--- src/rtl/dff_share_arb_pkg.sv ---
// Shared encodings for the dff_share_arb capture-stage arbiter.
// Optional statistics counters are enabled with DFF_SHARE_ARB_STATS_EN.
package dff_share_arb_pkg;

  localparam logic [1:0] ST_IDLE = 2'b00;
  localparam logic [1:0] ST_OWN0 = 2'b01;
  localparam logic [1:0] ST_OWN1 = 2'b10;

  localparam logic SRC_D0 = 1'b0;
  localparam logic SRC_D1 = 1'b1;

  localparam int STATS_W = 16;

  // Ownership state that corresponds to a given source
  function automatic logic [1:0] own_state(input logic src);
    logic [1:0] st;
    if (src == SRC_D1) begin
      st = ST_OWN1;
    end else begin
      st = ST_OWN0;
    end
    return st;
  endfunction

endpackage

--- src/rtl/dff_share_arb_sel.sv ---
// Combinational winner, next-state and burst-count logic for dff_share_arb.
module dff_share_arb_sel
  import dff_share_arb_pkg::*;
#(
  parameter int MAX_BURST = 4,
  parameter int CNT_W     = 3
) (
  input  logic [1:0]       state_s,
  input  logic [CNT_W-1:0] cnt_s,
  input  logic             ptr_s,
  input  logic             req0,
  input  logic             req1,
  output logic             cap_s,
  output logic             win_s,
  output logic [1:0]       nxt_state_s,
  output logic [CNT_W-1:0] nxt_cnt_s
);

  localparam logic [CNT_W-1:0] CNT_LAST = CNT_W'(MAX_BURST - 1);

  logic own_s;
  logic own_req_s;
  logic oth_req_s;

  // Decide who captures this edge and where the FSM goes next
  always_comb begin
    cap_s       = 1'b0;
    win_s       = ptr_s;
    nxt_state_s = state_s;
    nxt_cnt_s   = cnt_s;
    own_s       = (state_s == ST_OWN1);
    own_req_s   = own_s ? req1 : req0;
    oth_req_s   = own_s ? req0 : req1;
    case (state_s)
      ST_IDLE: begin
        if (req0 && req1) begin
          cap_s       = 1'b1;
          win_s       = ~ptr_s;
          nxt_state_s = own_state(~ptr_s);
          nxt_cnt_s   = '0;
        end else if (req0) begin
          cap_s       = 1'b1;
          win_s       = SRC_D0;
          nxt_state_s = ST_OWN0;
          nxt_cnt_s   = '0;
        end else if (req1) begin
          cap_s       = 1'b1;
          win_s       = SRC_D1;
          nxt_state_s = ST_OWN1;
          nxt_cnt_s   = '0;
        end else begin
          nxt_state_s = ST_IDLE;
        end
      end
      ST_OWN0, ST_OWN1: begin
        // The owner keeps the stage until its burst budget runs out under contention
        if (own_req_s && (!oth_req_s || (cnt_s < CNT_LAST))) begin
          cap_s = 1'b1;
          win_s = own_s;
          if (cnt_s < CNT_LAST) begin
            nxt_cnt_s = cnt_s + CNT_W'(1);
          end else begin
            nxt_cnt_s = cnt_s;
          end
        end else if (oth_req_s) begin
          cap_s       = 1'b1;
          win_s       = ~own_s;
          nxt_state_s = own_state(~own_s);
          nxt_cnt_s   = '0;
        end else begin
          nxt_state_s = ST_IDLE;
        end
      end
      default: begin
        nxt_state_s = ST_IDLE;
        nxt_cnt_s   = '0;
      end
    endcase
  end

endmodule

--- src/rtl/dff_share_arb.sv ---
// Round-robin, burst-bounded sharing of one registered d0/d1 capture stage.
// Define DFF_SHARE_ARB_STATS_EN to add per-requester grant counters.
module dff_share_arb
  import dff_share_arb_pkg::*;
#(
  parameter int WIDTH     = 8,
  parameter int MAX_BURST = 4,
  parameter int CNT_W     = 3
) (
  input  logic             clk,
  input  logic             rst,
  input  logic             en,
  input  logic             req0,
  input  logic [WIDTH-1:0] d0,
  input  logic             req1,
  input  logic [WIDTH-1:0] d1,
  output logic [WIDTH-1:0] q,
  output logic             q_valid,
  output logic             q_src,
  output logic             gnt0,
  output logic             gnt1
`ifdef DFF_SHARE_ARB_STATS_EN
  ,
  output logic [STATS_W-1:0] cnt_gnt0,
  output logic [STATS_W-1:0] cnt_gnt1
`endif
);

  logic [1:0]       state_r;
  logic [CNT_W-1:0] cnt_r;
  logic             ptr_r;
  logic [WIDTH-1:0] q_r;
  logic             q_valid_r;
  logic             q_src_r;
  logic             gnt0_r;
  logic             gnt1_r;

  logic             cap_s;
  logic             win_s;
  logic [1:0]       nxt_state_s;
  logic [CNT_W-1:0] nxt_cnt_s;
  logic [WIDTH-1:0] cap_data_s;

  dff_share_arb_sel #(
    .MAX_BURST (MAX_BURST),
    .CNT_W     (CNT_W)
  ) u_sel (
    .state_s     (state_r),
    .cnt_s       (cnt_r),
    .ptr_s       (ptr_r),
    .req0        (req0),
    .req1        (req1),
    .cap_s       (cap_s),
    .win_s       (win_s),
    .nxt_state_s (nxt_state_s),
    .nxt_cnt_s   (nxt_cnt_s)
  );

  // Capture mux driven by the internal winner instead of an external sel
  always_comb begin
    case (win_s)
      SRC_D1:  cap_data_s = d1;
      default: cap_data_s = d0;
    endcase
  end

  // Arbiter state and capture registers; pointer starts at 1 so requester 0 wins the first tie
  always_ff @(posedge clk or negedge rst) begin
    if (!rst) begin
      state_r   <= ST_IDLE;
      cnt_r     <= '0;
      ptr_r     <= 1'b1;
      q_r       <= '0;
      q_valid_r <= 1'b0;
      q_src_r   <= SRC_D0;
      gnt0_r    <= 1'b0;
      gnt1_r    <= 1'b0;
    end else if (en) begin
      state_r   <= nxt_state_s;
      cnt_r     <= nxt_cnt_s;
      q_valid_r <= cap_s;
      gnt0_r    <= cap_s && (win_s == SRC_D0);
      gnt1_r    <= cap_s && (win_s == SRC_D1);
      if (cap_s) begin
        q_r     <= cap_data_s;
        q_src_r <= win_s;
        ptr_r   <= win_s;
      end
    end else begin
      q_valid_r <= 1'b0;
      gnt0_r    <= 1'b0;
      gnt1_r    <= 1'b0;
    end
  end

  assign q       = q_r;
  assign q_valid = q_valid_r;
  assign q_src   = q_src_r;
  assign gnt0    = gnt0_r;
  assign gnt1    = gnt1_r;

`ifdef DFF_SHARE_ARB_STATS_EN
  logic [STATS_W-1:0] cnt_gnt0_r;
  logic [STATS_W-1:0] cnt_gnt1_r;

  // Free-running grant counters that wrap at all-ones
  always_ff @(posedge clk or negedge rst) begin
    if (!rst) begin
      cnt_gnt0_r <= '0;
      cnt_gnt1_r <= '0;
    end else if (en && cap_s) begin
      if (win_s == SRC_D1) begin
        cnt_gnt1_r <= cnt_gnt1_r + STATS_W'(1);
      end else begin
        cnt_gnt0_r <= cnt_gnt0_r + STATS_W'(1);
      end
    end
  end

  assign cnt_gnt0 = cnt_gnt0_r;
  assign cnt_gnt1 = cnt_gnt1_r;
`endif

endmodule

--- config.mk ---
export PLATFORM = ihp-sg13g2
export DESIGN_NAME = dff_share_arb
export DESIGN_NICKNAME = d
export VERILOG_FILES = /design/src/rtl/dff_share_arb_pkg.sv /design/src/rtl/dff_share_arb_sel.sv /design/src/rtl/dff_share_arb.sv
export SDC_FILE = /design/constraint.sdc
export NUM_CORES = 1
export LEC_CHECK = 0
export BUFFER_PORTS_ARGS = -buffer_cell sg13g2_buf_2
export CAP_MARGIN = 20
export CORE_AREA = 20 20 83 86
export CTS_CLUSTER_SIZE = 6
export DETAILED_ROUTE_END_ITERATION = 7
export DIE_AREA = 0 0 103 106
export GPL_TIMING_DRIVEN = 0
export PLACE_DENSITY_LB_ADDON = 0.3
export SETUP_SLACK_MARGIN = 0.1
export SLEW_MARGIN = 20
export SYNTH_ARGS = -nofsm -noshare
export SYNTH_HDL_FRONTEND = slang
export SYNTH_HIERARCHICAL = 1
export SYNTH_SLANG_ARGS = --single-unit
--- constraint.sdc ---
create_clock -name clk -period 2.4 [get_ports clk]
set_input_delay 0.48 -clock clk [delete_from_list [all_inputs] [get_ports clk]]
set_output_delay 0.48 -clock clk [all_outputs]
set_load 0.005 [all_outputs]
--- ihp-sg13g2_excerpts/config.mk ---
# Some lines of ihp-sg13g2/config.mk
# The design's config.mk overrides what is set with ?=.
export DONT_USE_CELLS += \
sg13g2_lgcp_1 \
sg13g2_sighold \
sg13g2_slgcp_1 \
sg13g2_dfrbp_2
export IO_PLACER_V ?= Metal2
export IO_PLACER_H ?= Metal3
export MIN_ROUTING_LAYER    ?= Metal2
export MAX_ROUTING_LAYER    ?= Metal5
--- ihp-sg13g2_excerpts/tech.lef ---
# Some lines of ihp-sg13g2/lef/sg13g2_tech.lef
LAYER Metal1
  TYPE ROUTING ;
  DIRECTION HORIZONTAL ;
  PITCH 0.42 ;
  WIDTH 0.16 ;
END Metal1
LAYER Metal2
  TYPE ROUTING ;
  DIRECTION VERTICAL ;
  PITCH 0.48 ;
  WIDTH 0.20 ;
END Metal2
LAYER Metal3
  TYPE ROUTING ;
  DIRECTION HORIZONTAL ;
  PITCH 0.42 ;
  WIDTH 0.20 ;
END Metal3
LAYER Metal4
  TYPE ROUTING ;
  DIRECTION VERTICAL ;
  PITCH 0.48 ;
  WIDTH 0.20 ;
END Metal4
LAYER Metal5
  TYPE ROUTING ;
  DIRECTION HORIZONTAL ;
  PITCH 0.42 ;
  WIDTH 0.20 ;
END Metal5
# Some lines of ihp-sg13g2/lef/sg13g2_stdcell.lef
SITE CoreSite
  CLASS CORE ;
  SIZE 0.48 BY 3.78 ;
END CoreSite
--- ihp-sg13g2_excerpts/setRC.tcl ---
# Some lines of ihp-sg13g2/setRC.tcl
# kohm/um and pF/um, for estimates until the routed wires are extracted.
set_layer_rc -layer Metal2 -resistance 2.53519E-03 -capacitance 1.69121E-04
set_layer_rc -layer Metal3 -resistance 1.54329E-03 -capacitance 1.82832E-04
set_layer_rc -layer Metal4 -resistance 6.31424E-04 -capacitance 1.66454E-04
set_layer_rc -layer Metal5 -resistance 6.84051E-04 -capacitance 8.57431E-05
set_wire_rc -signal -resistance 2.07259E-03 -capacitance 1.73072E-04
set_wire_rc -clock -resistance 2.48603E-03 -capacitance 1.44812E-04
--- ihp-sg13g2_excerpts/cells.lib ---
/* Excerpt of the cell library that the flow read, with its values unchanged. Cells: for some kinds
   of gate, the type with the most instances after synthesis (run 1). Some cells of the worst setup
   path after synthesis (run 1) are included. Delay tables are given for some arcs of that path, cut
   to the rows and columns near its slews and loads. Of an arc's conditions, only those that set its
   delay on the path are kept. Everything else is left out. */
/* ihp-sg13g2/lib/sg13g2_stdcell_typ_1p20V_25C.lib */
library (sg13g2_stdcell_typ_1p20V_25C) {
  delay_model : table_lookup;
  capacitive_load_unit (1,pf);
  leakage_power_unit : "1pW";
  time_unit : "1ns";
  voltage_unit : "1V";
  input_threshold_pct_fall : 50;
  input_threshold_pct_rise : 50;
  nom_temperature : 25;
  nom_voltage : 1.2;
  output_threshold_pct_fall : 50;
  output_threshold_pct_rise : 50;
  slew_lower_threshold_pct_fall : 20;
  slew_lower_threshold_pct_rise : 20;
  slew_upper_threshold_pct_fall : 80;
  slew_upper_threshold_pct_rise : 80;
  operating_conditions (sg13g2_stdcell_typ_1p20V_25C) {
    process : 1;
    temperature : 25;
    voltage : 1.2;
  }
  lu_table_template (TIMING_DELAY_7x7ds1) {
    variable_1 : input_net_transition;
    variable_2 : total_output_net_capacitance;
  }
  cell (sg13g2_a21oi_1) {
    area : 9.072;
    cell_leakage_power : 114.477;
    pin (Y) {
      direction : "output";
      function : "!((A1*A2)+B1)";
    }
    pin (A1) {
      direction : "input";
      capacitance : 0.00301392;
    }
    pin (A2) {
      direction : "input";
      capacitance : 0.00304949;
    }
    pin (B1) {
      direction : "input";
      capacitance : 0.00287829;
    }
  }
  cell (sg13g2_a221oi_1) {
    area : 14.5152;
    pin (Y) {
      direction : "output";
      function : "!((A1*A2)+(B1*B2)+C1)";
      timing () {
        related_pin : "A2";
        timing_sense : negative_unate;
        timing_type : combinational;
        when : "(A1 * B1 * !B2 * !C1)";
        cell_rise (TIMING_DELAY_7x7ds1) {
          index_1 ("0.0186, 0.0966, 0.174");
          index_2 ("0.001, 0.0234");
          values ( \
            "0.118621, 0.318279", \
            "0.148888, 0.349803", \
            "0.16945, 0.373222" \
          );
        }
      }
    }
    pin (A1) {
      direction : "input";
      capacitance : 0.00296655;
    }
    pin (A2) {
      direction : "input";
      capacitance : 0.00300247;
    }
    pin (B1) {
      direction : "input";
      capacitance : 0.00292453;
    }
    pin (B2) {
      direction : "input";
      capacitance : 0.00302059;
    }
    pin (C1) {
      direction : "input";
      capacitance : 0.0028559;
    }
  }
  cell (sg13g2_buf_4) {
    area : 14.5152;
    pin (X) {
      direction : "output";
      function : "A";
      timing () {
        related_pin : "A";
        timing_sense : positive_unate;
        timing_type : combinational;
        cell_rise (TIMING_DELAY_7x7ds1) {
          index_1 ("0.0186, 0.0966");
          index_2 ("0.001, 0.0936, 0.156");
          values ( \
            "0.0708627, 0.146472, 0.190494", \
            "0.112562, 0.189354, 0.233147" \
          );
        }
      }
    }
    pin (A) {
      direction : "input";
      capacitance : 0.00370215;
    }
  }
  cell (sg13g2_dfrbpq_1) {
    area : 48.9888;
    cell_leakage_power : 510.516;
    pin (Q) {
      direction : "output";
      function : "IQ";
    }
    pin (CLK) {
      direction : "input";
      capacitance : 0.00276968;
    }
    pin (D) {
      direction : "input";
      capacitance : 0.00141962;
    }
    pin (RESET_B) {
      direction : "input";
      capacitance : 0.00508666;
    }
    ff (IQ,IQN) {
      clear : "RESET_B'";
      clocked_on : "CLK";
      next_state : "D";
    }
  }
  cell (sg13g2_mux2_1) {
    area : 18.144;
    cell_leakage_power : 246.339;
    pin (X) {
      direction : "output";
      function : "(!S*A0)+(S*A1)";
      timing () {
        related_pin : "S";
        timing_sense : negative_unate;
        timing_type : combinational;
        when : "(A0 * !A1)";
        cell_fall (TIMING_DELAY_7x7ds1) {
          index_1 ("0.0186, 0.0966");
          index_2 ("0.001, 0.0234, 0.039");
          values ( \
            "0.138607, 0.204684, 0.240811", \
            "0.171992, 0.237997, 0.274246" \
          );
        }
      }
    }
    pin (A0) {
      direction : "input";
      capacitance : 0.00278055;
    }
    pin (A1) {
      direction : "input";
      capacitance : 0.00288461;
    }
    pin (S) {
      direction : "input";
      capacitance : 0.00505031;
    }
  }
  cell (sg13g2_nand2b_1) {
    area : 9.072;
    cell_leakage_power : 128.618;
    pin (Y) {
      direction : "output";
      function : "!(!A_N*B)";
    }
    pin (A_N) {
      direction : "input";
      capacitance : 0.00224218;
    }
    pin (B) {
      direction : "input";
      capacitance : 0.00302537;
    }
  }
  cell (sg13g2_o21ai_1) {
    area : 9.072;
    cell_leakage_power : 126.64;
    pin (Y) {
      direction : "output";
      function : "!((A1+A2)*B1)";
      timing () {
        related_pin : "B1";
        timing_sense : negative_unate;
        timing_type : combinational;
        when : "(!A1 * A2)";
        cell_fall (TIMING_DELAY_7x7ds1) {
          index_1 ("0.0186, 0.0966");
          index_2 ("0.001, 0.0234, 0.039");
          values ( \
            "0.0305325, 0.125421, 0.189685", \
            "0.0513187, 0.164905, 0.230136" \
          );
        }
      }
    }
    pin (A1) {
      direction : "input";
      capacitance : 0.00337155;
    }
    pin (A2) {
      direction : "input";
      capacitance : 0.0033406;
    }
    pin (B1) {
      direction : "input";
      capacitance : 0.00320963;
    }
  }
}
* After elaboration in Yosys (flattened, before gate mapping)
Index checks and enable logic that the tools add are counted.
** Storage, ports and cells
- Register bits after elaboration :: 18
- Bits in latches :: 0
- RAM bits :: 0
- Bits in read-only memories :: 0
- Input bits :: 21
- Output and inout port bits :: 12
- Word-level logic and storage cells :: 63
- Memories :: 0
** Cells by class
- Add/sub/neg operators :: 1
- Multipliers :: 0
- Div/mod/pow operators :: 0
- $lt $le $gt $ge :: 1
- Equality and inequality tests :: 6
- Shift operators :: 0
- Mux-type cells :: 33
- Bitwise logic cells :: 3
- Reduce and logical (&&, ||, !) cells :: 11
** Operators by type and width (count)
- $mux 3 :: 6
- $mux 1 :: 15
- $mux 2 :: 7
- $mux 8 :: 1
- $pmux 3 s2 :: 1
- $logic_and 1x1->1 :: 4
- $ne 4x3->1 const B :: 1
- $pmux 1 s2 :: 2
- $pmux 2 s2 :: 1
- $reduce_and 2->1 :: 2
- $reduce_and 4->1 :: 1
- $add 3x1->3 const B :: 1
- $lt 3x2->1 const B :: 1
- $ne 3x1->1 const B :: 1
- $ne 3x2->1 const B :: 1
- $not 1->1 :: 3
- $eq 2x1->1 const B :: 1
- $eq 2x2->1 const B :: 1
- $logic_not 2->1 :: 1
- $ne 2x2->1 const B :: 1
- $reduce_or 2->1 :: 1
- $logic_not 1->1 :: 1
- $logic_or 1x1->1 :: 1

* Depth between registers and ports, before layout
Gate-level depths: netlist (run 1).
- Depth after elaboration :: 10
- Depth in mapped cells :: 7
- Gate-level depth less buffers :: 6

* Modules after synthesis
Netlist (run 1), hierarchy kept.
** Modules (own cells, without submodules)
- dff_share_arb :: times used 1, cells each 48, area each 1417.0 um2, sequential area each 881.8 um2
- dff_share_arb_sel :: times used 1, cells each 49, area each 489.9 um2, sequential area each 0.0 um2

* Worst setup path after synthesis (run 1)
Ideal clock, no wire load.
- Path kind :: input to register
- From :: input port req1
- To :: register q_r[0] (netlist: q[0])
- Library setup time :: 0.122 ns
- Arrival time :: 1.274 ns
- Data required time :: 2.278 ns
- Slack :: 1.004 ns
- Stages :: 7
- Path buffers :: 2
- Cells stage by stage :: buf_4 -> nand2b_1 -> o21ai_1 -> a221oi_1 -> buf_8 -> mux2_1 -> mux2_1
** Between the ends
- Cells in the longest elaborated chain, start to end :: 7
- Elaborated cells between the ends (all ways) :: 20
- Those cells by class :: mux (15); reduce/logical (5)
** Ends and longest elaborated chain
- start: declaration :: line dff_share_arb.sv:15 : input logic req1,
- $mux 1 :: line dff_share_arb_sel.sv:33 : oth_req_s = own_s ? req0 : req1;
- $logic_not 1->1 :: line dff_share_arb_sel.sv:57 : if (own_req_s && (!oth_req_s || (cnt_s < CNT_LAST))) begin
- $logic_or 1x1->1 :: line dff_share_arb_sel.sv:57
- $logic_and 1x1->1 :: line dff_share_arb_sel.sv:57
- $mux 1 :: line dff_share_arb_sel.sv:57
- $pmux 1 s2 * :: line dff_share_arb_sel.sv:34 : case (state_s)
- via win_s :: line dff_share_arb.sv:39 : logic win_s;
- $mux 8 * :: line dff_share_arb.sv:61 : case (win_s)
- end signal: assignment :: line dff_share_arb.sv:85 : q_r <= cap_data_s;
- end: declaration :: line dff_share_arb.sv:32 : logic [WIDTH-1:0] q_r;
Mark *: on every way through the listed nets, which the timed path passes. The rest lies on a longest branch.
A chain may end at the register's enable or synchronous reset.

* Final worst setup path (run 1)
- From :: input port req0
- To :: register q_r[1] (netlist: q[1])
** Between the ends
- Cells in the longest elaborated chain, start to end :: 7
- Elaborated cells between the ends (all ways) :: 18
- Those cells by class :: mux (13); reduce/logical (5)
** Ends and longest elaborated chain
- start: declaration :: line dff_share_arb.sv:13 : input logic req0,
- $mux 1 :: line dff_share_arb_sel.sv:33
- $logic_not 1->1 :: line dff_share_arb_sel.sv:57
- $logic_or 1x1->1 :: line dff_share_arb_sel.sv:57
- $logic_and 1x1->1 :: line dff_share_arb_sel.sv:57
- $mux 1 :: line dff_share_arb_sel.sv:57
- $pmux 1 s2 * :: line dff_share_arb_sel.sv:34
- via win_s :: line dff_share_arb.sv:39
- $mux 8 * :: line dff_share_arb.sv:61
Marks and branches as above.

* The excerpt's cells in the synthesized netlist (run 1)
** Cells by type
- dfrbpq_1 :: count 18, total area 881.8 um2
- mux2_1 :: count 18, total area 326.6 um2
- a21oi_1 :: count 7, total area 63.5 um2
- o21ai_1 :: count 7, total area 63.5 um2
- nand2b_1 :: count 5, total area 45.4 um2
- buf_4 :: count 3, total area 43.5 um2
- a221oi_1 :: count 1, total area 14.5 um2
- types not in the excerpt (19) :: count 38, total area 468.1 um2
- total :: count 97, total area 1906.9 um2

* Worst setup path after synthesis (run 1), arc by arc
Ideal clock, no wire load.
** Launch
- Path kind :: input to register
- Input arrival :: 0.4800 ns
** Arcs
- buf_4 :: pins A -> X, edges rise -> rise, input transition 0.0000 ns, fanout 10, load 0.0289 pF, cell delay 0.0836 ns
- nand2b_1 :: pins A_N -> Y, edges rise -> rise, input transition 0.0450 ns, fanout 1, load 0.0033 pF, cell delay 0.0701 ns
- o21ai_1 :: pins B1 -> Y, edges rise -> fall, input transition 0.0485 ns, fanout 1, load 0.0030 pF, cell delay 0.0474 ns
- a221oi_1 :: pins A2 -> Y, edges fall -> rise, input transition 0.0400 ns, fanout 1, load 0.0087 pF, cell delay 0.1957 ns
- buf_8 :: pins A -> X, edges rise -> rise, input transition 0.1776 ns, fanout 10, load 0.0463 pF, cell delay 0.1376 ns
- mux2_1 :: pins S -> X, edges rise -> fall, input transition 0.0429 ns, fanout 1, load 0.0028 pF, cell delay 0.1545 ns
- mux2_1 :: pins A1 -> X, edges fall -> fall, input transition 0.0343 ns, fanout 1, load 0.0014 pF, cell delay 0.1048 ns
** End of the path
- Arrival time :: 1.2738 ns
- Data required time :: 2.2782 ns
- Slack :: 1.0044 ns

==> results of run 1 <==
==> power by group through the flow <==
stage / registers (mW) / logic [mW] / clock network, mW
2_1_floorplan: 0.558 / 0.200 / 0
3_3_place_gp: 0.559 / 0.290 / 0
3_5_place_dp: 0.563 / 0.305 / 0
4_1_cts: 0.556 / 0.309 / 0.114
5_1_grt: 0.562 / 0.333 / 0.126
6_report: 0.555 / 0.305 / 0.112
==> metal layers <==
metal / track usage / up-vias
Metal4: 0 / 0
Metal1: - / 448
Metal2: 0.1384 / 393
Metal3: 0.06978 / 7
Metal5: 0 / -
==> worst min path at each step <==
| stage | from | endpoint | slack, ps | depth (start not counted) |
|---|---|---|---|---|
| 2_1_floorplan | q_src | q_src | 300 | 1 |
| 3_3_place_gp | q_src | q_src | 300 | 1 |
| 3_5_place_dp | q_src | q_src | 300 | 1 |
| 4_1_cts | q_src | q_src | 320 | 1 |
| 5_1_grt | q_src | q_src | 330 | 1 |
| 6_report | q_src | q_src | 320 | 1 |
==> kinds of logic (layout without fill, tap and decap cells) <==
family,Yosys count,count (layout),synth area share
AOI/OAI and AO/OA,18,18,0.09418
buffers and inverters,11,57,0.08468
DFF,18,18,0.4624
muxes,23,23,0.2236
and+or+nand+nor,27,27,0.1351
==> final cells by class <==
class                   count  area, um2  area share
clock buffers               5      45.36     0.01970
clock inverters             2      10.89    0.004728
multi-input cells          68      863.7      0.3751
flip-flops and latches     18      881.8      0.3830
inverters                   5      39.92     0.01734
plain buffers               6      121.6     0.05280
repair buffers             39      339.3      0.1474
==> critical path, cell delays in order <==
cell and delay [ps]:
buf_2 70, buf_4 70, buf_1 130, inv_1 70, nor2_1 40, a221oi_1 210, buf_8 140, buf_1 200
mux2_1 210, mux2_1 110
==> through the flow <==
step / util / hold WS, ps / power (mW) / instance area, um2
global placement: 0.5798 / 300.2 / 0.8497 / 2188
detailed placement: 0.5952 / 303.4 / 0.8679 / 2246
finish: 0.6101 / 318.1 / 0.9720 / 2302
CTS: 0.6101 / 319.5 / 0.9792 / 2302
floorplan: - / 299.0 / 0.7573 / 1907
global route: 0.6101 / 331.7 / 1.020 / 2302
==> state kept, by name (all words and copies together), names as in the netlist <==
register / cells
cnt_r: 3
gnt0: 1
gnt1: 1
ptr_r: 1
q: 8
q_src: 1
q_valid: 1
state_r: 2
==> cells in the final DEF (no fill, tap or decap), drive strengths merged <==
master | synthesis | routed
nor2 | 5 | 5
a21o | 2 | 2
o21ai | 7 | 7
mux2 | 23 | 23
or2 | 1 | 1
dfrbpq | 18 | 18
and3 | 3 | 3
and4 | 1 | 1
nand3b | 2 | 2
nand2b | 5 | 5
nor4 | 1 | 1
nor3 | 3 | 3
nand2 | 4 | 4
buf | 6 | 50
inv | 5 | 7
a221oi | 1 | 1
a21oi | 7 | 7
nor2b | 2 | 2
a22oi | 1 | 1
==> results.sh, run 1 <==
export IMPL_highest_layer="Metal4"
export IMPL_clkSinkCount=18
export IMPL_numCtsBuffers=5
export IMPL_synthesis_area_mm2=0.001907
export IMPL_synth_largest_area_cell="dfrbpq_1"
export IMPL_drv_fanout=0
export IMPL_place_congestion=0.5304
export IMPL_crit_fanout=8
export IMPL_slew_headroom=0.9076
export IMPL_report_final_hold_viol_count=0
export IMPL_cts_setup_buffers=0
export IMPL_drt_metal2_wl_um=2265
export IMPL_p_int_mw=0.7463
export IMPL_initial_core_util=0.5053
export IMPL_drcViolationCount=0
export IMPL_drtIter0Drc=29
export IMPL_combPwrFrac=0.314
export IMPL_dieWidth_um=103
export IMPL_powerDensity_mw_per_mm2=422.2
export IMPL_ys_top_cells_by_area="dfrbpq_1 46%, mux2_1 17%, mux2_2 5.2%, a21oi_1 3.3%, o21ai_1 3.3%"
export IMPL_arrival_ps=1750
export IMPL_yosysWarnings=4
export IMPL_clock_power_share=0.115
export IMPL_die_h_um=106
export IMPL_taps=0
export IMPL_reg2reg_setup_slack_ps=760
export IMPL_synth_distinct_cells=26
export IMPL_worst_pin_slew_ps=231.6
export IMPL_cts_buffer_depth=2
export IMPL_wl_metal4_um=16
export IMPL_grt_util_all_layers=0.04942
export IMPL_fill_cells=197
export IMPL_cap_violations=0
export IMPL_crit_end="q[1]"
export IMPL_synthCells=97
export IMPL_antenna_found_initial=0
export IMPL_cp_start_kind="input pin"
export IMPL_first_pass_iters=4
export IMPL_status="complete, no violations"
export IMPL_critPathKind="input pin to flop"
export IMPL_p_sw_mw=0.2256
export IMPL_coreArea_mm2=0.003774
export IMPL_wl_per_cell_um=26.13
export IMPL_clk_latency_ps=190
export IMPL_skew_ps=6.534
export IMPL_final_cells=143
export IMPL_hp_class="flop to flop"
export IMPL_reg2regPathDepth=8
export IMPL_end_kind="flop"
export IMPL_setup_viol=0
export IMPL_ios=33
export IMPL_yosysSeqAreaShare=0.4624
export IMPL_worstPathRequired_ps=2480
export IMPL_die_area_mm2=0.01092
export IMPL_avgSynthCellArea_um2=19.66
export IMPL_ctsHoldBuffers=0
export IMPL_cts_tree="done"
export IMPL_grt_overflow=0
export IMPL_antenna_cells=0
export IMPL_crit_reg2reg_launch="cnt_r[1]"
export IMPL_p_leak_nw=108.5
export IMPL_worstReg2RegEnd="q[1]"
export IMPL_drv_slew=0
export IMPL_place_hpwl_um=2971
export IMPL_grt_max_degree=9
export IMPL_area_growth_pct=20.74
export IMPL_synth_top_area_share=0.4624
export IMPL_synth_seq_cells=18
export IMPL_antenna_left=0
export IMPL_wl_metal3_um=1455
export IMPL_clock_root_buffer="buf_2"
export IMPL_nets=164
export IMPL_clkTransAtPathRegs_ps=50
export IMPL_final_min_clock_period_ps=1671
export IMPL_tns_ps=0
export IMPL_synthTopCellsByCount="18 x dfrbpq_1, 18 x mux2_1, 7 x a21oi_1, 7 x o21ai_1"
export IMPL_grt_pass1_vias=868
export IMPL_grt_pass1_wl_um=5752
export IMPL_ys_flop_type="dfrbpq_1"
export IMPL_htreeDepth=2
export IMPL_grt_setup_unrepaired="no"
export IMPL_dp_slack_ps=528.3
export IMPL_switching_share=0.2321
export IMPL_post_route_period_util=0.6963
export IMPL_sequentialPowerShare=0.571
export IMPL_drive_above_1_share=0.3497
export IMPL_peakVddDrop_mv=2.391
export IMPL_setup_ws_ps=728.9
export IMPL_placedCellCount=136
export IMPL_synth_nets=118
export IMPL_cp_startpoint="req0"
export IMPL_port_buffers=31
export IMPL_wirelength_um=3736
export IMPL_cts_resized=0
export IMPL_num_vias=848
export IMPL_max_freq_mhz=598.4
export IMPL_rows=16
export IMPL_vias_per_cell=5.930
(Power assumes the default switching activity.)
==> inputs of run 2 (changes only) <==
CORE_AREA = unset   (was 20 20 83 86)
CORE_MARGIN = 20   (was unset)
CORE_UTILIZATION = 47   (was unset)
DIE_AREA = unset   (was 0 0 103 106)
clock period = 1.4 ns   (was 2.4 ns; I/O delays follow)
==> results.sh, run 2 (synthesis results as in run 1) <==
export IMPL_arrival_ps=1440
export IMPL_clkSinkCount=18
export IMPL_status="complete, no violations"
export IMPL_cp_start_kind="flop"
export IMPL_powerDensity_mw_per_mm2=719.5
export IMPL_cts_tree="done"
export IMPL_clock_root_buffer="buf_2"
export IMPL_wl_metal4_um=141
export IMPL_fin_util=0.6321
export IMPL_grt_setup_unrepaired="yes"
export IMPL_rows=16
export IMPL_antenna_found_initial=0
export IMPL_wl_metal3_um=1486
export IMPL_setup_viol=0
export IMPL_hp_class="input pin to flop"
export IMPL_grt_max_degree=9
export IMPL_die_area_mm2=0.01075
export IMPL_multi_input_area_um2=867.3
export IMPL_p_leak_nw=105.1
export IMPL_worst_pin_slew_ps=246.6
export IMPL_drive_above_1_share=0.3882
export IMPL_dp_slack_ps=-230.3
export IMPL_area_growth_pct=27.02
export IMPL_taps=0
export IMPL_setup_ws_ps=39.85
export IMPL_drtIter0Drc=65
export IMPL_place_hpwl_um=3026
export IMPL_placedCellCount=136
export IMPL_report_final_hold_viol_count=0
export IMPL_grt_pass1_vias=872
export IMPL_hold_ws_ps=284.8
export IMPL_wirelength_um=3903
export IMPL_slew_headroom=0.9017
export IMPL_largest_reg_flops=8
export IMPL_first_pass_iters=4
export IMPL_layout_commonest_cell="buf_2"
export IMPL_numCtsBuffers=5
export IMPL_nets=173
export IMPL_most_common_layout_cells="40 x buf_2, 18 x mux2_1, 14 x dfrbpq_1"
export IMPL_worst_path_buf_inv=2
export IMPL_post_route_period_util=0.9715
export IMPL_drv_slew=0
export IMPL_place_congestion=0.4963
export IMPL_num_vias=900
export IMPL_crit_fanout=8
export IMPL_htreeDepth=2
export IMPL_slowest_stage="dfrbpq_2"
export IMPL_cap_violations=0
export IMPL_worstPathRequired_ps=1470
export IMPL_ctsHoldBuffers=0
export IMPL_initial_core_util=0.4976
export IMPL_critPathKind="flop to flop"
export IMPL_fin_area_mm2=0.002422
export IMPL_final_cells=152
export IMPL_seq_area_um2=889.1
export IMPL_cts_buffer_depth=2
export IMPL_tns_ps=0
export IMPL_cp_slowest_stage_delay_ps=200
export IMPL_port_buffers=31
export IMPL_drv_fanout=0
export IMPL_cpMostUsedCell="mux2_1"
export IMPL_skew_ps=5.169
export IMPL_drt_metal2_wl_um=2276
export IMPL_ios=33
export IMPL_critPathTopFamily="multiplexers"
export IMPL_drcViolationCount=0
export IMPL_antenna_cells=0
export IMPL_totalPowerFinal_mw=1.743
export IMPL_grt_pass1_wl_um=5832
export IMPL_end_kind="flop"
export IMPL_placed_area_mm2=0.002246
export IMPL_grt_util_all_layers=0.05136
export IMPL_final_min_clock_period_ps=1360
export IMPL_fill_cells=200
export IMPL_antenna_left=0
export IMPL_reg2reg_setup_slack_ps=40
export IMPL_grt_overflow=0
export IMPL_vias_per_cell=5.921
export IMPL_dieWidth_um=103.7
export IMPL_wl_per_cell_um=25.68
export IMPL_peakVddDrop_mv=3.747
export IMPL_die_h_um=103.7
export IMPL_max_freq_mhz=735.2
export IMPL_coreArea_mm2=0.003832
export IMPL_crit_path_cell_trace="a21o_2 -> mux2_1 -> o21ai_1 -> a221oi_1 -> buf_8 -> buf_16 -> mux2_1 -> mux2_1"
export IMPL_clkTransAtPathRegs_ps=60
export IMPL_clk_latency_ps=190
## run 2: changes by cell type in the layout (fill, tap and decap cells not counted), sizes merged
cell  before  now
buf       50   59
## run 2: final timing paths
| check | from | end | cells after the start |
|---|---|---|---|
| max in group asynchronous | rst | q[1] | 2 |
| min reg2reg | q_src | q_src | 1 |
| max | cnt_r[1] | q[2] | 8 |
| min | en | gnt1 | 2 |
| max reg2reg | cnt_r[1] | q[2] | 8 |
| min in group asynchronous | rst | q_valid | 1 |
## run 2: layout make-up
| type | count | area share |
|---|---|---|
| sequential | 18 | 0.3670 |
| multi-input combinational | 68 | 0.3581 |
| timing repair buffer | 48 | 0.1850 |
| buffer | 6 | 0.05019 |
| clock buffer | 5 | 0.01873 |
| inverter | 5 | 0.01648 |
| clock inverter | 2 | 0.004494 |
## run 2: layer usage
layer | vias to the layer above | GRT usage | part of all wire
Metal5 | - | 0 | 0
Metal4 | 0 | 0 | 0.036
Metal1 | 465 | - | -
Metal3 | 33 | 0.07432 | 0.38
Metal2 | 402 | 0.1402 | 0.58
## run 2: repair_timing
| action | CTS | global route |
|---|---|---|
| setup buffers | 7 | 2 |
| endpoints found under the setup margin | 12 | 11 |
| pin swaps | 2 | 0 |
| gates resized for setup | 8 | 4 |
## run 2: worst reg2reg max path: stages (launching register included)
cell,delay [ps]
dfrbpq_2,200
a21o_2,150
mux2_1,150
o21ai_1,60
a221oi_1,190
buf_8,130
buf_16,70
mux2_1,160
mux2_1,120
## run 2: where the power goes
group          total (mW)  internal (mW)  switching, mW
Clock               0.189         0.0752          0.114
Combinational       0.599          0.363          0.236
Sequential          0.955          0.901         0.0539
Total                1.74           1.34          0.403
==> inputs of run 3 (changes only) <==
ABC_AREA = 1   (was unset)
==> results.sh, run 3 <==
export IMPL_antenna_found_initial=0
export IMPL_cpMostUsedCell="buf_1"
export IMPL_ys_top_cells_by_area="dfrbpq_1 45%, nand2_1 14%, nor2_2 5.0%, nor2_1 4.8%, mux2_1 4.6%"
export IMPL_totalPowerFinal_mw=2.854
export IMPL_synth_top_area_share=0.4517
export IMPL_grt_pass1_wl_um=7437
export IMPL_cp_startpoint="state_r[0]"
export IMPL_peakVddDrop_mv=12.24
export IMPL_cp_slowest_stage_delay_ps=210
export IMPL_final_min_clock_period_ps=1561
export IMPL_arrival_ps=1630
export IMPL_grt_setup_unrepaired="yes"
export IMPL_wl_per_cell_um=23.83
export IMPL_crit_fanout=4
export IMPL_clkSinkCount=18
export IMPL_taps=0
export IMPL_clk_latency_ps=190
export IMPL_cp_start_kind="flop"
export IMPL_grt_max_degree=9
export IMPL_synthCells=138
export IMPL_initial_core_util=0.5056
export IMPL_synth_nets=159
export IMPL_worstReg2RegEnd="cnt_r[0]"
export IMPL_num_vias=1272
export IMPL_synth_distinct_cells=19
export IMPL_yosysSeqAreaShare=0.4517
export IMPL_final_cells=227
export IMPL_status="complete, but fails checks"
export IMPL_nets=248
export IMPL_synth_largest_area_cell="dfrbpq_1"
export IMPL_grt_overflow=0
export IMPL_place_congestion=0.5178
export IMPL_layout_commonest_cell="buf_2"
export IMPL_crit_reg2reg_launch="state_r[0]"
export IMPL_skew_ps=9.719
export IMPL_post_route_period_util=1.115
export IMPL_crit_path_cell_trace="inv_4 -> nand2_2 -> nand2_2 -> nand2_2 -> nand2_2 -> buf_1 -> buf_1 -> buf_1 -> buf_1 -> buf_1 -> buf_1 -> buf_1 -> buf_1 -> nand4_1 -> nand2_1 -> nor2b_2 -> mux2_1"
export IMPL_grt_pass1_vias=1146
export IMPL_place_hpwl_um=3201
export IMPL_die_h_um=104.5
export IMPL_vias_per_cell=5.604
export IMPL_violations="negative setup slack"
export IMPL_synth_seq_cells=18
export IMPL_hp_start="q_src"
export IMPL_powerDensity_mw_per_mm2=989.3
export IMPL_numCtsBuffers=5
export IMPL_port_buffers=32
export IMPL_placed_area_mm2=0.002286
export IMPL_reg2regPathDepth=17
export IMPL_slew_headroom=0.9018
export IMPL_critPathKind="flop to flop"
export IMPL_cap_violations=0
export IMPL_dieWidth_um=104.5
export IMPL_worst_pin_slew_ps=246.2
export IMPL_drcViolationCount=0
export IMPL_placedCellCount=176
export IMPL_synthesis_area_mm2=0.001952
export IMPL_rows=16
export IMPL_cts_tree="done"
export IMPL_clock_root_buffer="buf_2"
export IMPL_coreArea_mm2=0.003861
export IMPL_largest_reg_flops=8
export IMPL_whs_path_depth=2
export IMPL_cts_buffer_depth=2
export IMPL_drv_fanout=0
export IMPL_area_growth_pct=47.77
export IMPL_ios=33
export IMPL_worstPathRequired_ps=1470
export IMPL_max_freq_mhz=640.5
export IMPL_die_area_mm2=0.01091
export IMPL_hp_class="flop to flop"
export IMPL_clkTransAtPathRegs_ps=50
export IMPL_synthTopCellsByCount="38 x nand2_1, 18 x dfrbpq_1, 14 x inv_1, 13 x nor2_1"
export IMPL_p_leak_nw=88.30
export IMPL_htreeDepth=2
export IMPL_most_common_layout_cells="44 x buf_2, 40 x buf_1, 33 x nand2_1"
export IMPL_drive_above_1_share=0.3877
export IMPL_end_kind="flop"
export IMPL_setup_ws_ps=-161.2
export IMPL_drtIter0Drc=107
export IMPL_report_final_hold_viol_count=0
export IMPL_slowest_stage="dfrbpq_2"
export IMPL_reg2reg_setup_slack_ps=-160
export IMPL_setup_viol=15
export IMPL_first_pass_iters=4
export IMPL_drv_slew=0
export IMPL_wirelength_um=5409
export IMPL_antenna_left=0
export IMPL_hold_end="q_src"
export IMPL_yosysWarnings=4
export IMPL_avgSynthCellArea_um2=14.15
export IMPL_synth_most_common_cell="nand2_1"
export IMPL_fin_area_mm2=0.002885
export IMPL_ys_flop_type="dfrbpq_1"
export IMPL_antenna_cells=0
export IMPL_grt_util_all_layers=0.06515
==> run 3: cell count changes in the layout (fill, tap and decap cells not counted), moves of 5 or more <==
cell / before / now
mux2_1: 18 / 5
nand2_1: 2 / 33
buf_1: 13 / 40
nand2_2: 2 / 10
nor2_2: 0 / 13
inv_1: 6 / 13
mux2_2: 5 / 0
==> run 3: worst max-delay path, delay by kind of cell, from the launching register on <==
family                 cells  cell delay, ps
muxes                      1              90
and+or+nand+nor            7             540
buffers and inverters      9             600
DFF                        1             210
==> run 3: power by group <==
group	total, mW	internal [mW]	switching (mW)
sequential	1.07	0.987	0.0808
clock	0.184	0.0751	0.109
combinational	1.60	0.898	0.704
total	2.85	1.96	0.894
==> run 3: cell families (layout without fill, tap and decap cells) <==
family | count (synthesis) | after routing | share of synthesized area
multiplexers | 5 | 5 | 0.04647
flip-flops | 18 | 18 | 0.4517
buffers and inverters | 19 | 108 | 0.08550
AO/OA/AOI/OAI | 10 | 10 | 0.04647
AND/OR/NAND/NOR | 86 | 86 | 0.3699
==> run 3: how the worst max path moves through the flow <==
| stage | depth (start not counted) | endpoint |
|---|---|---|
| 6_report | 17 | cnt_r[0] |
| 5_1_grt | 17 | cnt_r[0] |
| 4_1_cts | 14 | ptr_r |
| 3_5_place_dp | 14 | ptr_r |
| 3_3_place_gp | 12 | ptr_r |
| 2_1_floorplan | 11 | ptr_r |
==> run 3: routing by layer <==
layer	vias to the layer above	GRT usage	wire length [um]
Metal5	-	0	0
Metal3	83	0.08841	1967
Metal2	567	0.1856	2896
Metal1	622	-	-
Metal4	0	0	546
==> run 3: final cells by class <==
| cell class | count | area, um2 |
|---|---|---|
| sequential | 18 | 889.1 |
| inverter | 15 | 96.16 |
| multi-input combinational | 101 | 968.9 |
| timing repair buffer | 82 | 772.9 |
| fill | 159 | 976.1 |
| clock buffer | 5 | 45.36 |
| clock inverter | 2 | 10.89 |
| buffer | 4 | 101.6 |
==> run 3: stage by stage <==
stage                 util  TNS, ps  setup slack, ps  hold WS (ps)
finish              0.7472   -908.2           -161.2         291.0
global route        0.7472    -2597           -247.4         284.9
CTS                 0.6978        0            35.76         292.3
detailed placement  0.5921    -4201           -426.4         281.9
global placement    0.5808  -0.3387          -0.3387         276.9
floorplan                -        0            181.5         268.6
==> run 3: timing repair <==
action,4_1_cts,5_1_grt
hold buffers,0,0
gates resized for setup,17,24
setup buffers,31,13
setup endpoints to repair,12,16
pin swaps,5,10
